### src/rtl/aes_pkg.sv
// Shared definitions for the iterative AES-128 round controller.
package aes_pkg;

   localparam int unsigned AES128_NR = 10;
   localparam int unsigned ROUND_W   = 4;

   typedef enum logic [1:0] {
      IDLE  = 2'd0,
      ISSUE = 2'd1,
      WAIT  = 2'd2,
      DONE  = 2'd3
   } aes_state_e;

endpackage

### src/rtl/aes_round_ctrl_if.sv
// Handshake and datapath-control bundle between the round controller and its environment.
interface aes_round_ctrl_if;
   import aes_pkg::*;

   logic               in_valid;
   logic               in_ready;
   logic               dp_load;
   logic               dp_issue;
   logic [ROUND_W-1:0] dp_round;
   logic               dp_last;
   logic               dp_capture;
   logic               out_valid;
   logic               out_ready;
   logic               busy;

   // Environment side: supplies blocks and consumes ciphertext.
   modport master (
      output in_valid, out_ready,
      input  in_ready, dp_load, dp_issue, dp_round, dp_last, dp_capture,
             out_valid, busy
   );

   // Controller side.
   modport slave (
      input  in_valid, out_ready,
      output in_ready, dp_load, dp_issue, dp_round, dp_last, dp_capture,
             out_valid, busy
   );

endinterface

### src/rtl/aes_round_timer.sv
// Loadable down-counter that paces each round against the datapath latency.
module aes_round_timer #(
   parameter int unsigned W = 4
) (
   input  logic         clk,
   input  logic         rst,
   input  logic         load,
   input  logic [W-1:0] load_val,
   input  logic         en,
   output logic         zero
);

   logic [W-1:0] cnt;

   // Counter register: load wins over decrement; never underflows.
   always_ff @(posedge clk) begin
      if (rst) begin
         cnt <= '0;
      end else if (load) begin
         cnt <= load_val;
      end else if (en && (cnt != '0)) begin
         cnt <= cnt - 1'b1;
      end
   end

   assign zero = (cnt == '0);

endmodule

### src/rtl/aes_round_ctrl.sv
// Sequencer for the iterative AES-128 encryption core: control only, no data path.
module aes_round_ctrl
   import aes_pkg::*;
#(
   parameter int unsigned NR        = AES128_NR,
   parameter int unsigned ROUND_LAT = 3
) (
   input  logic          clk,
   input  logic          rst,
   aes_round_ctrl_if.slave bus
);

   localparam logic [ROUND_W-1:0] NR_V   = ROUND_W'(NR);
   localparam logic [ROUND_W-1:0] LAT_M1 = ROUND_W'(ROUND_LAT - 1);

   aes_state_e         state, state_n;
   logic [ROUND_W-1:0] round, round_n;

   logic               timer_load;
   logic               timer_en;
   logic               timer_zero;

   logic               in_ready_c;
   logic               dp_load_c;
   logic               dp_issue_c;
   logic [ROUND_W-1:0] dp_round_c;
   logic               dp_last_c;
   logic               dp_capture_c;
   logic               out_valid_c;
   logic               busy_c;

   aes_round_timer #(
      .W (ROUND_W)
   ) u_timer (
      .clk      (clk),
      .rst      (rst),
      .load     (timer_load),
      .load_val (LAT_M1),
      .en       (timer_en),
      .zero     (timer_zero)
   );

   // State and round-index registers; reset discards any block in flight.
   always_ff @(posedge clk) begin
      if (rst) begin
         state <= IDLE;
         round <= '0;
      end else begin
         state <= state_n;
         round <= round_n;
      end
   end

   // Next-state, round update and output decode.
   always_comb begin
      state_n      = state;
      round_n      = round;
      timer_load   = 1'b0;
      timer_en     = 1'b0;
      in_ready_c   = 1'b0;
      dp_load_c    = 1'b0;
      dp_issue_c   = 1'b0;
      dp_round_c   = '0;
      dp_last_c    = 1'b0;
      dp_capture_c = 1'b0;
      out_valid_c  = 1'b0;
      busy_c       = 1'b0;

      case (state)
         IDLE: begin
            in_ready_c = 1'b1;
            if (bus.in_valid) begin
               dp_load_c = 1'b1;
               round_n   = ROUND_W'(1);
               state_n   = ISSUE;
            end
         end

         ISSUE: begin
            busy_c     = 1'b1;
            dp_issue_c = 1'b1;
            dp_round_c = round;
            dp_last_c  = (round == NR_V);
            timer_load = 1'b1;
            state_n    = WAIT;
         end

         WAIT: begin
            busy_c     = 1'b1;
            dp_round_c = round;
            dp_last_c  = (round == NR_V);
            if (timer_zero) begin
               dp_capture_c = 1'b1;
               if (round == NR_V) begin
                  state_n = DONE;
               end else begin
                  round_n = round + 1'b1;
                  state_n = ISSUE;
               end
            end else begin
               timer_en = 1'b1;
            end
         end

         DONE: begin
            busy_c      = 1'b1;
            out_valid_c = 1'b1;
            dp_round_c  = round;
            if (bus.out_ready) begin
               state_n = IDLE;
            end
         end

         default: begin
            state_n = IDLE;
         end
      endcase
   end

   assign bus.in_ready   = in_ready_c;
   assign bus.dp_load    = dp_load_c;
   assign bus.dp_issue   = dp_issue_c;
   assign bus.dp_round   = dp_round_c;
   assign bus.dp_last    = dp_last_c;
   assign bus.dp_capture = dp_capture_c;
   assign bus.out_valid  = out_valid_c;
   assign bus.busy       = busy_c;

endmodule

### src/flat_wrapper.sv
// flat-port wrapper written by rule: the top's interface ports become plain ports
module aes_round_ctrl_flat import aes_pkg::*;
#(
   parameter int unsigned NR        = AES128_NR,
   parameter int unsigned ROUND_LAT = 3
)
  (clk, rst, bus_in_valid, bus_out_ready, bus_in_ready, bus_dp_load, bus_dp_issue, bus_dp_round, bus_dp_last, bus_dp_capture, bus_out_valid, bus_busy);
  aes_round_ctrl_if bus_i ();
  input  logic clk;
  input  logic rst;
  input wire logic [$bits(bus_i.in_valid)-1:0] bus_in_valid;
  input wire logic [$bits(bus_i.out_ready)-1:0] bus_out_ready;
  output wire logic [$bits(bus_i.in_ready)-1:0] bus_in_ready;
  output wire logic [$bits(bus_i.dp_load)-1:0] bus_dp_load;
  output wire logic [$bits(bus_i.dp_issue)-1:0] bus_dp_issue;
  output wire logic [$bits(bus_i.dp_round)-1:0] bus_dp_round;
  output wire logic [$bits(bus_i.dp_last)-1:0] bus_dp_last;
  output wire logic [$bits(bus_i.dp_capture)-1:0] bus_dp_capture;
  output wire logic [$bits(bus_i.out_valid)-1:0] bus_out_valid;
  output wire logic [$bits(bus_i.busy)-1:0] bus_busy;
  assign bus_i.in_valid = bus_in_valid;
  assign bus_i.out_ready = bus_out_ready;
  assign bus_in_ready = bus_i.in_ready;
  assign bus_dp_load = bus_i.dp_load;
  assign bus_dp_issue = bus_i.dp_issue;
  assign bus_dp_round = bus_i.dp_round;
  assign bus_dp_last = bus_i.dp_last;
  assign bus_dp_capture = bus_i.dp_capture;
  assign bus_out_valid = bus_i.out_valid;
  assign bus_busy = bus_i.busy;
  aes_round_ctrl #(.NR(NR), .ROUND_LAT(ROUND_LAT)) u_core (.clk(clk), .rst(rst), .bus(bus_i));
endmodule
### config.mk
export PLATFORM = asap7
export DESIGN_NAME = aes_round_ctrl_flat
export DESIGN_NICKNAME = d
export VERILOG_FILES = /design/src/rtl/aes_pkg.sv /design/src/rtl/aes_round_ctrl_if.sv /design/src/rtl/aes_round_timer.sv /design/src/rtl/aes_round_ctrl.sv /design/src/flat_wrapper.sv
export SDC_FILE = /design/constraint.sdc
export NUM_CORES = 1
export LEC_CHECK = 0
export BUFFER_PORTS_ARGS = -buffer_cell BUFx2_ASAP7_75t_R
export CAP_MARGIN = 20
export CORE_MARGIN = 1.5
export CORE_UTILIZATION = 40
export CORNER = TC
export CTS_BUF_LIST = BUFx8_ASAP7_75t_R BUFx16f_ASAP7_75t_R
export DETAILED_ROUTE_END_ITERATION = 6
export GPL_TIMING_DRIVEN = 0
export PLACE_DENSITY = 0.65
export SLEW_MARGIN = 40
export SYNTH_ARGS = -nofsm -noshare
export SYNTH_HDL_FRONTEND = slang
export SYNTH_SLANG_ARGS = --single-unit
### constraint.sdc
# times in ps, capacitances in fF
create_clock -name clk -period 210 [get_ports clk]
set_input_delay 31.5 -clock clk [delete_from_list [all_inputs] [get_ports clk]]
set_output_delay 31.5 -clock clk [all_outputs]
set_load 1 [all_outputs]
==> reports/results.md, run 1 <==
| Quantity | Reported | Unit |
|---|---|---|
| Per-cell routed wire length | 1.33 | um |
| Setup repair after global routing missed its margin | yes | - |
| Cell-internal power | 0.000135 | W |
| Tightest Pin Transition | 40.6 | ps |
| Register bit count reported by yosys | 10 | - |
| Share of post-route cells with drive strength above 1 | 0.542 | - |
| Uppermost layer routed | M5 | - |
| Cell with the most instances after synthesis | INVx1 | - |
| Overflow after GRT | 0 | - |
| Clock sinks | 10 | - |
| Library cell occupying the most area in the post-synthesis netlist | DFFHQNx1 | - |
| Area growth from synthesis to final layout | 47.3 | % |
| Hold buffers post-CTS | 0 | - |
| Initial DRC Count | 42 | - |
| Clock skew | 0.817 | ps |
| Dominant combinational cell family by area after synthesis | simple AND/OR/NAND/NOR gates | - |
| Number of CTS-inserted buffers | 3 | - |
| Number of pins exceeding their max-slew limit in the final report | 0 | - |
| Count of unique library cells instantiated by Yosys | 21 | - |
| Total standard cell area after synthesis | 9.05 | um^2 |
| Worst relative slew slack | 0.873 | - |
| Worst setup SP type | register | - |
| Synthesized-area fraction occupied by and/or/nand/nor cells | 0.306 | - |
| RD Place Congestion | 0.460 | - |
| Sum of routed wire segments on M2 | 73 | um |
| Achievable frequency | 4420 | MHz |
| Final period utilization | 1.08 | - |
| Slack of the critical path | -16.1 | ps |
| Count of pins on the block boundary | 15 | - |
| Horizontal extent of the die | 7.76 | um |
| Share of total power consumed by net switching | 0.246 | - |
| Die Footprint | 60.2 | um^2 |
| Post-synthesis net count | 81 | - |
| Global-route wire length before repair | 312 | um |
| Adder and majority cell fraction of the synthesized area | 0 | - |
| Count of standard-cell rows | 17 | - |
| HPWL after DPL | 131 | um |
| Violated checks | negative setup slack | - |
| Leakage power total | 14.5 | nW |
| Sum of M3 wire segment lengths after detailed routing | 92 | um |
| Combinational cell fraction of total power | 0.271 | - |
| Insertion delay of the later-clocked pin in the worst-skew pair | 42 | ps |
| Clock transition at path regs | 11 | ps |
| Ant diodes | 0 | - |
| Net Switching | 0.0000440 | W |
| Via/cell ratio | 5.36 | - |
| Cell Pwr Density | 13400 | nW/um^2 |
| Hold violation total from the final report | 0 | - |
| Number of global-route vias before repair | 704 | - |
| Post-synthesis share of cell area spent on xor and xnor gates | 0.0177 | - |
| Most instantiated flip-flop cell in the synthesis netlist | DFFHQNx1 | - |
| DRC | 0 | - |
| Worst min-delay path class | in2reg | - |
| Fraction of the mapped netlist area in compound gates | 0.232 | - |
| CP required | 179 | ps |
| Number of setup violations in the final report | 10 | - |
| Tmin final | 226 | ps |
| Sequential cell area fraction in the yosys report | 0.322 | - |
| TritonCTS clock tree | built | - |
| Sum of routed wire length over all layers | 187 | um |
| CTS H-tree lvls | 1 | - |
| Number of port buffers | 13 | - |
| Yosys warning total | 1 | - |
| Routed M4 length | 13 | um |
| Share of synthesized registers carrying an async set or reset | 0 | - |
| Reported max-cap violation count | 0 | - |
| Number of buffers between clock root and the deepest sink | 2 | - |
| Cell at the root of the clock tree | BUFx8 | - |
| Smallest hold slack | 11.5 | ps |
| Vias post-DR | 756 | - |
| Worst-case vdd ir drop | 6.08 | mV |
| Largest net degree at the start of global routing | 9 | - |
| Power consumption | 0.000179 | W |
| Largest driver fanout on the critical path | 7 | - |
| Most instantiated cells after synthesis | INVx1 (12), DFFHQNx1 (10), NOR2x1 (10), OA21x2 (8) | - |
| Post-layout net count | 113 | - |
| Synth area leaders | DFFHQNx1 (32%), NOR2x1 (9.7%), OA21x2 (9.0%), INVx1 (5.8%), AND2x2 (3.9%) | - |
| Synth Instances | 77 | - |
| Critical path arrival | 195 | ps |
| GRT Total Usage | 0.0407 | - |
| 1st-pass router iterations | 3 | - |
| Outcome | complete, but fails checks | - |
| Worst Path Class, Setup | reg2out | - |
| Core region area | 21.6 | um^2 |
| Crit end category | primary output | - |
| Area fraction of the dominant cell type after synthesis | 0.322 | - |
| Share of power burned in registers | 0.348 | - |
| Avg Cell Area, Syn | 0.118 | um^2 |
| Number of nets still failing antenna checks after routing | 0 | - |
| Clock Power Share | 0.381 | - |
| Starting Density | 0.420 | - |
| Y dimension of the die | 7.76 | um |
| Worst setup slack after placement | -7.39 | ps |
-- routing by layer --
layer | vias to the layer above | GRT usage
M2 | 385 | 0.0907
M5 | 0 | 0.0205
M4 | 11 | 0.00833
M6 | 0 | 0
M7 | - | 0
M3 | 41 | 0.0790
M1 | 319 | -
-- final cells by class --
| type | instances | area [um^2] |
|---|---|---|
| Fill cell | 107 | 8.22 |
| Multi-Input combinational cell | 49 | 5.18 |
| Sequential cell | 10 | 2.92 |
| Timing Repair Buffer | 28 | 2.51 |
| Tap cell | 34 | 0.991 |
| Inverter | 12 | 0.627 |
| Buffer | 5 | 0.598 |
| Clock buffer | 3 | 0.525 |
-- power groups by stage --
stage	Clock, W	Sequential (W)	Combinational [W]
2_1_floorplan	0	0.0000634	0.0000288
3_3_place_gp	0	0.0000637	0.0000361
3_5_place_dp	0	0.0000637	0.0000359
4_1_cts	0.0000688	0.0000622	0.0000452
5_1_grt	0.0000703	0.0000623	0.0000508
6_report	0.0000681	0.0000622	0.0000485
-- repair_timing --
item | in CTS | in global routing
endpoints found under the setup margin | 12 | 15
endpoints found under the hold margin | 0 | 0
setup buffers | 9 | 6
pin swaps | 3 | 2
resized for setup | 21 | 5
gates cloned | 0 | 0
-- cell usage in the layout, fill, tap and decap left out, drive strengths merged, types with 2 or more instances in the layout --
cell type,synthesis,layout
AOI211,2,2
OA21,8,8
AND4,4,4
DFFHQN,10,10
AOI21,3,3
NOR2,10,10
AND3,2,2
INV,12,12
AO21,4,4
AND2,4,4
OR3,3,3
OA211,2,2
BUF,6,36
OR4,3,3
-- final timing paths --
path	from	end	slack, ps	cells after the start
max	u_core.round[0]	bus_dp_last	-16	4
min	rst	u_core.round[1]	11	2
max reg2reg	u_core.state[0]	u_core.u_timer.cnt[2]	-13	6
min reg2reg	u_core.u_timer.cnt[3]	u_core.u_timer.cnt[3]	52	1
-- per-stage QoR --
| step | cell area [um^2] | utilization | setup TNS, ps | instances |
|---|---|---|---|---|
| after CTS | 12.8 | 0.593 | -99.3 | 136 |
| after global routing | 13.3 | 0.619 | -172 | 141 |
| after global placement | 11.0 | 0.510 | -20.4 | 124 |
| final | 13.3 | 0.619 | -106 | 141 |
| after floorplan | 9.05 | - | 0 | 77 |
| after detailed placement | 11.0 | 0.510 | -21.1 | 124 |
-- cell families after synthesis --
family	after synthesis
flops	10
simple gates	29
buf+inv	18
xor+xnor	1
compound gates	19
-- critical path, stage by stage, from the launching register on --
cell and delay, ps:
DFFHQNx1 48, BUFx3 26, AND4x1 37, OA21x2 25, BUFx3 16
-- flip-flops by register name, summed over array words and instances (netlist names) --
signal,cells
u_core.u_timer.cnt,4
u_core.state,2
u_core.round,4
No activity file was read; power rests on OpenSTA's default activity.
==> run 2, diff against run 1 <==
==> constraint.sdc (replaced) <==
# times in ps, capacitances in fF
create_clock -name clk -period 210 [get_ports clk]
set_input_delay 31.5 -clock clk [delete_from_list [all_inputs] [get_ports clk]]
set_output_delay 31.5 -clock clk [all_outputs]
set_load 0.5 [all_outputs]
==> run 2 against run 1 <==
The run still ends with negative setup slack unresolved. Flip-flop and latch count unchanged. Cell area decreased by 0.87%. Via count decreased by 2.1%. Die area unchanged.
==> reports/results.md, run 2 (synthesized netlist as in run 1, its figures left out) <==
| Quantity | Reported | Unit |
|---|---|---|
| Clock Power Share | 0.385 | - |
| Largest net degree at the start of global routing | 9 | - |
| TritonCTS clock tree | built | - |
| Clock sinks | 10 | - |
| Outcome | complete, but fails checks | - |
| Clock transition at path regs | 11 | ps |
| Leakage power total | 14.3 | nW |
| Tightest Pin Transition | 40.7 | ps |
| HPWL after DPL | 131 | um |
| DRC | 0 | - |
| Cell at the root of the clock tree | BUFx8 | - |
| Area growth from synthesis to final layout | 46.1 | % |
| Top library cells by usage in the layout, fill and taps aside | BUFx3 (20), NOR2x1 (10), DFFHQNx1 (10), INVx1 (9), OA21x2 (8) | - |
| Filler Cell Count | 104 | - |
| Share of power burned in registers | 0.351 | - |
| Sum of routed wire length over all layers | 184 | um |
| RD Place Congestion | 0.460 | - |
| Number of pins exceeding their max-slew limit in the final report | 0 | - |
| Starting Density | 0.420 | - |
| Vias post-DR | 740 | - |
| Number of port buffers | 13 | - |
| Share of total power consumed by net switching | 0.243 | - |
| Area of combinational cells with multiple inputs | 5.18 | um^2 |
| Achievable frequency | 4440 | MHz |
| Hold buffers post-CTS | 0 | - |
| Post-layout net count | 112 | - |
| Worst relative slew slack | 0.873 | - |
| Die Footprint | 60.2 | um^2 |
| Count of standard-cell rows | 17 | - |
| Worst Path Class, Setup | reg2out | - |
| Register area | 2.92 | um^2 |
| Ant diodes | 0 | - |
| Worst-case vdd ir drop | 6.07 | mV |
| M4 global-route usage | 0.00833 | - |
| M2 track utilization from global routing | 0.0901 | - |
| Overflow after GRT | 0 | - |
| Horizontal extent of the die | 7.76 | um |
| Worst setup slack after placement | -7.39 | ps |
| Cell area after layout | 13.2 | um^2 |
| Via/cell ratio | 5.29 | - |
| Number of CTS-inserted buffers | 3 | - |
| Y dimension of the die | 7.76 | um |
| Crit end category | primary output | - |
| Count of pins on the block boundary | 15 | - |
| Cell Pwr Density | 13400 | nW/um^2 |
| Critical path arrival | 194 | ps |
| Per-cell routed wire length | 1.31 | um |
| Number of global-route vias before repair | 698 | - |
| Most common library cell in the layout ignoring fill and taps | BUFx3 | - |
| Core region area | 21.6 | um^2 |
| Insertion delay of the later-clocked pin in the worst-skew pair | 42 | ps |
| Clock skew | 0.818 | ps |
| Tmin final | 225 | ps |
| Reported max-cap violation count | 0 | - |
| Number of nets still failing antenna checks after routing | 0 | - |
| Global-route wire length before repair | 310 | um |
| Setup repair after global routing missed its margin | yes | - |
| Largest driver fanout on the critical path | 7 | - |
| M3 demand-to-capacity share in global routing | 0.0780 | - |
| CTS H-tree lvls | 1 | - |
| Initial DRC Count | 32 | - |
| Final period utilization | 1.07 | - |
| Violated checks | negative setup slack | - |
| 1st-pass router iterations | 2 | - |
| Layer with the highest usage after global routing | M2 | - |
| Cell-internal power | 0.000134 | W |
| GRT Total Usage | 0.0404 | - |
| Worst min-delay path class | in2reg | - |
| Net Switching | 0.0000431 | W |
| CP required | 179 | ps |
| Number of buffers between clock root and the deepest sink | 2 | - |
| Slack of the critical path | -15.4 | ps |
| Worst setup SP type | register | - |
| Largest registers in the final layout | u_core.round: 4 flops, u_core.u_timer.cnt: 4 flops, u_core.state: 2 flops | - |
| Placed Area | 11.0 | um^2 |
| Combinational cell fraction of total power | 0.264 | - |
| Hold violation total from the final report | 0 | - |
| Post-layout utilization of the core | 0.613 | - |
| Share of post-route cells with drive strength above 1 | 0.538 | - |
| Number of setup violations in the final report | 9 | - |
## run 2: changes by cell type in the layout (fill, tap and decap cells not counted)
cell and change:
BUFx4f -1
## run 2: timing repair
action                     in CTS  in global routing
setup endpoints to repair      12                 14
gates resized for setup        20                  5
setup buffers                   9                  5
pin swaps                       3                  1
hold endpoints to repair        0                  0
## run 2: metrics by stage
step | hold slack (ps) | setup TNS (ps) | total power (W) | std cells
finish | 11.2 | -83.9 | 0.000177 | 140
CTS | 11.3 | -86.6 | 0.000175 | 136
global route | 12.6 | -140 | 0.000182 | 140
detailed placement | 51.4 | -21.1 | 0.0000989 | 124
floorplan | 49.0 | 0 | 0.0000915 | 77
global placement | 50.1 | -20.4 | 0.0000990 | 124
## run 2: final cells by class
type | instances | area share
well taps | 34 | 0.0750
flip-flops and latches | 10 | 0.221
inverters | 12 | 0.0474
plain buffers | 5 | 0.0452
multi-input cells | 49 | 0.391
repair buffers | 27 | 0.181
clock buffers | 3 | 0.0397
## run 2: final timing paths
kind	startpoint	end	slack, ps	cells past startpoint
max	u_core.round[0]	bus_dp_last	-15	4
min	rst	u_core.round[1]	11	2
max reg2reg	u_core.state[1]	u_core.round[2]	0.8	6
min reg2reg	u_core.u_timer.cnt[3]	u_core.u_timer.cnt[3]	52	1
## run 2: worst max-delay path, cell delays in order, from the launching register on
cell and delay [ps]:
DFFHQNx1 48, BUFx3 26, AND4x1 37, OA21x2 25
BUFx3 16
## run 2: power groups by stage
stage               registers, W  clock network, W  logic (W)
global placement       0.0000637                 0  0.0000353
finish                 0.0000623         0.0000682  0.0000467
CTS                    0.0000622         0.0000688  0.0000436
global route           0.0000623         0.0000703  0.0000489
floorplan              0.0000634                 0  0.0000281
detailed placement     0.0000637                 0  0.0000352
## run 2: per-layer routing
layer	wire length, um	up-vias
M7	0	-
M6	0	0
M5	9	0
M4	15	12
M3	89	38
M2	69	373
M1	-	317
==> run 3, diff against run 2 <==
--- a/config.mk
+++ b/config.mk
@@ -5,6 +5,7 @@
 export SDC_FILE = /design/constraint.sdc
 export NUM_CORES = 1
 export LEC_CHECK = 0
+export ABC_AREA = 1
 export BUFFER_PORTS_ARGS = -buffer_cell BUFx2_ASAP7_75t_R
 export CAP_MARGIN = 20
 export CORE_MARGIN = 1.5
@@ -13,7 +14,6 @@
 export CTS_BUF_LIST = BUFx8_ASAP7_75t_R BUFx16f_ASAP7_75t_R
 export DETAILED_ROUTE_END_ITERATION = 6
 export GPL_TIMING_DRIVEN = 0
-export PLACE_DENSITY = 0.65
 export SLEW_MARGIN = 40
 export SYNTH_ARGS = -nofsm -noshare
 export SYNTH_HDL_FRONTEND = slang
==> constraint.sdc (replaced) <==
# times in ps, capacitances in fF
create_clock -name clk -period 230 [get_ports clk]
set_input_delay 34.5 -clock clk [delete_from_list [all_inputs] [get_ports clk]]
set_output_delay 34.5 -clock clk [all_outputs]
set_load 0.5 [all_outputs]
==> run 3 against run 2 <==
The run now ends clean. Combinational power is 9.0% lower. Core utilization rose by 2.6 points. Hold slack better by 8.4 ps. First-iteration DRC count down 19%. Wire length up 1.6%. Register-to-register slack better by 9.6 ps. Critical endpoint unchanged.
==> reports/results.md, run 3 <==
| Quantity | Reported | Unit |
|---|---|---|
| Per-cell routed wire length | 1.20 | um |
| RD Place Congestion | 0.483 | - |
| Worst Path Class, Setup | reg2out | - |
| Post-layout net count | 127 | - |
| Tmin final | 227 | ps |
| GRT Total Usage | 0.0380 | - |
| Number of buffers between clock root and the deepest sink | 2 | - |
| Vias post-DR | 782 | - |
| Total standard cell area after synthesis | 9.83 | um^2 |
| DRC | 0 | - |
| Overflow after GRT | 0 | - |
| Horizontal extent of the die | 7.96 | um |
| Clock sinks | 10 | - |
| Largest registers in the final layout | u_core.round: 4 flops, u_core.u_timer.cnt: 4 flops, u_core.state: 2 flops | - |
| Number of CTS-inserted buffers | 3 | - |
| Post-synthesis net count | 90 | - |
| CTS H-tree lvls | 1 | - |
| 1st-pass router iterations | 2 | - |
| Crit end category | primary output | - |
| Hold violation total from the final report | 0 | - |
| Area fraction of the dominant cell type after synthesis | 0.297 | - |
| HPWL after DPL | 138 | um |
| Reported max-cap violation count | 0 | - |
| Avg Cell Area, Syn | 0.114 | um^2 |
| Register bit count reported by yosys | 10 | - |
| Final period utilization | 0.988 | - |
| Post-layout utilization of the core | 0.639 | - |
| Critical path's largest stage delay | 51 | ps |
| Core region area | 22.6 | um^2 |
| Critical path arrival | 193 | ps |
| Share of synthesized registers carrying an async set or reset | 0 | - |
| Y dimension of the die | 7.96 | um |
| Cell-internal power | 0.000134 | W |
| Most common library cell in the layout ignoring fill and taps | BUFx3 | - |
| Number of setup violations in the final report | 0 | - |
| Sequential cell area fraction in the yosys report | 0.297 | - |
| Largest driver fanout on the critical path | 6 | - |
| Number of nets still failing antenna checks after routing | 0 | - |
| Clock Power Share | 0.441 | - |
| Global-route wire length before repair | 290 | um |
| Area growth from synthesis to final layout | 46.7 | % |
| Net Switching | 0.0000437 | W |
| Cell at the root of the clock tree | BUFx8 | - |
| Achievable frequency | 4400 | MHz |
| Library cell occupying the most area in the post-synthesis netlist | DFFHQNx1 | - |
| Critical path's slowest cell | DFFHQNx1 | - |
| Ant diodes | 0 | - |
| Most instantiated flip-flop cell in the synthesis netlist | DFFHQNx1 | - |
| Yosys warning total | 1 | - |
| Share of post-route cells with drive strength above 1 | 0.484 | - |
| Number of global-route vias before repair | 684 | - |
| Cell with the most instances after synthesis | INVx1 | - |
| Cell Pwr Density | 12300 | nW/um^2 |
| Setup repair after global routing missed its margin | yes | - |
| Cell-by-cell listing of the critical path | BUFx6f -> AND2x4 -> OA211x2 -> BUFx3 | - |
| Count of standard-cell rows | 17 | - |
| Share of total power consumed by net switching | 0.246 | - |
| Worst relative slew slack | 0.840 | - |
| Number of pins exceeding their max-slew limit in the final report | 0 | - |
| Die Footprint | 63.3 | um^2 |
| Sum of routed wire length over all layers | 187 | um |
| CP required | 196 | ps |
| Buffers & Inverters on Critical Path | 2 | - |
| Cell family contributing the most delay on the critical path | flip-flops | - |
| Synth area leaders | DFFHQNx1 (30%), AOI21x1 (13%), NOR2x1 (9.8%), NAND2x1 (8.0%), AND2x2 (7.1%) | - |
| Combinational cell fraction of total power | 0.239 | - |
| Most instantiated cells after synthesis | INVx1 (12), AOI21x1 (11), NOR2x1 (11), DFFHQNx1 (10), NAND2x1 (9) | - |
| Worst-case vdd ir drop | 7.38 | mV |
| Leakage power total | 14.8 | nW |
| Filler Cell Count | 123 | - |
| Initial DRC Count | 26 | - |
| Insertion delay of the later-clocked pin in the worst-skew pair | 42 | ps |
| Clock skew | 1.02 | ps |
| Count of unique library cells instantiated by Yosys | 19 | - |
| Power consumption | 0.000178 | W |
| Via/cell ratio | 5.01 | - |
| TritonCTS clock tree | built | - |
| Top library cells by usage in the layout, fill and taps aside | BUFx3 (19), BUFx2 (13), AOI21x1 (11), INVx1 (10), DFFHQNx1 (10) | - |
| Outcome | completed | - |
| Tightest Pin Transition | 51.3 | ps |
| Starting Density | 0.436 | - |
| Synth Instances | 86 | - |
| Worst setup SP type | register | - |
| Count of pins on the block boundary | 15 | - |
| Largest net degree at the start of global routing | 9 | - |
| Share of power burned in registers | 0.319 | - |
| Worst min-delay path class | in2reg | - |
| Clock transition at path regs | 11 | ps |
| Number of port buffers | 13 | - |
run 3: changes by cell type after synthesis, sizes merged, moves of 3 or more:
cell   delta
AND2      +4
AND4      -4
AOI21     +8
BUF       -4
NAND2     +9
NOR2      +3
OA21      -5
OAI21     +5
run 3: final cells by class:
| cell class | instances | area [um^2] | area share |
|---|---|---|---|
| tap | 34 | 0.991 | 0.0688 |
| multi-input combinational | 60 | 6.23 | 0.432 |
| timing repair buffer | 32 | 2.68 | 0.186 |
| buffer | 2 | 0.219 | 0.0152 |
| clock buffer | 4 | 0.700 | 0.0485 |
| sequential | 10 | 2.92 | 0.202 |
| inverter | 14 | 0.685 | 0.0475 |
run 3: per-layer routing:
layer | vias up | share of wire | wire length (um) | global-route usage
M7 | - | 0 | 0 | 0
M5 | 0 | 0.048 | 9 | 0.0227
M2 | 396 | 0.41 | 76 | 0.0837
M4 | 12 | 0.086 | 16 | 0.0122
M3 | 30 | 0.45 | 84 | 0.0679
M1 | 344 | - | - | -
M6 | 0 | 0 | 0 | 0
run 3: power groups by stage:
stage	logic [W]	clock network, W	registers (W)
6_report	0.0000425	0.0000785	0.0000567
5_1_grt	0.0000446	0.0000820	0.0000568
4_1_cts	0.0000379	0.0000793	0.0000568
3_5_place_dp	0.0000310	0	0.0000587
3_3_place_gp	0.0000309	0	0.0000587
2_1_floorplan	0.0000244	0	0.0000586
run 3: repair_timing:
item	CTS	global route
hold buffers	0	0
pin swaps	1	7
gates resized for setup	3	2
setup buffers	7	12
endpoints found under the setup margin	7	6
run 3: kinds of logic after synthesis:
family	Yosys count	synth area share
AO/OA/AOI/OAI	23	0.260
buffers and inverters	16	0.0875
flip-flops	10	0.297
AND/OR/NAND/NOR	37	0.356
run 3: worst register-to-register path, stage delays in order (launching register included):
cell and delay [ps]:
DFFHQNx1 51, BUFx6f 25, AND2x4 24, BUFx6f 19, INVx3 14, NOR2x2 24
NOR2x2 23, NAND2x1 14, AOI21x1 13
run 3: path summary, 6_finish.rpt:
| kind | startpoint | to | slack, ps | cells after the start |
|---|---|---|---|---|
| worst min-delay path | rst | u_core.state[1] | 20 | 2 |
| worst min register to register | u_core.u_timer.cnt[1] | u_core.u_timer.cnt[1] | 68 | 2 |
| worst max register to register | u_core.state[0] | u_core.round[2] | 10 | 8 |
| worst max-delay path | u_core.state[0] | bus_dp_last | 3 | 4 |
run 3: per-stage QoR:
step / hold slack, ps / cell area, um^2 / instances / setup slack [ps] / setup TNS, ps
after floorplan: 47.7 / 9.90 / 86 / 3.19 / 0
after global placement: 65.5 / 11.8 / 133 / -13.1 / -69.2
after detailed placement: 65.8 / 11.8 / 133 / -14.2 / -71.7
after CTS: 19.5 / 13.2 / 144 / -5.14 / -5.14
after global routing: 20.1 / 14.4 / 156 / -0.961 / -1.11
final: 19.6 / 14.4 / 156 / 2.78 / 0
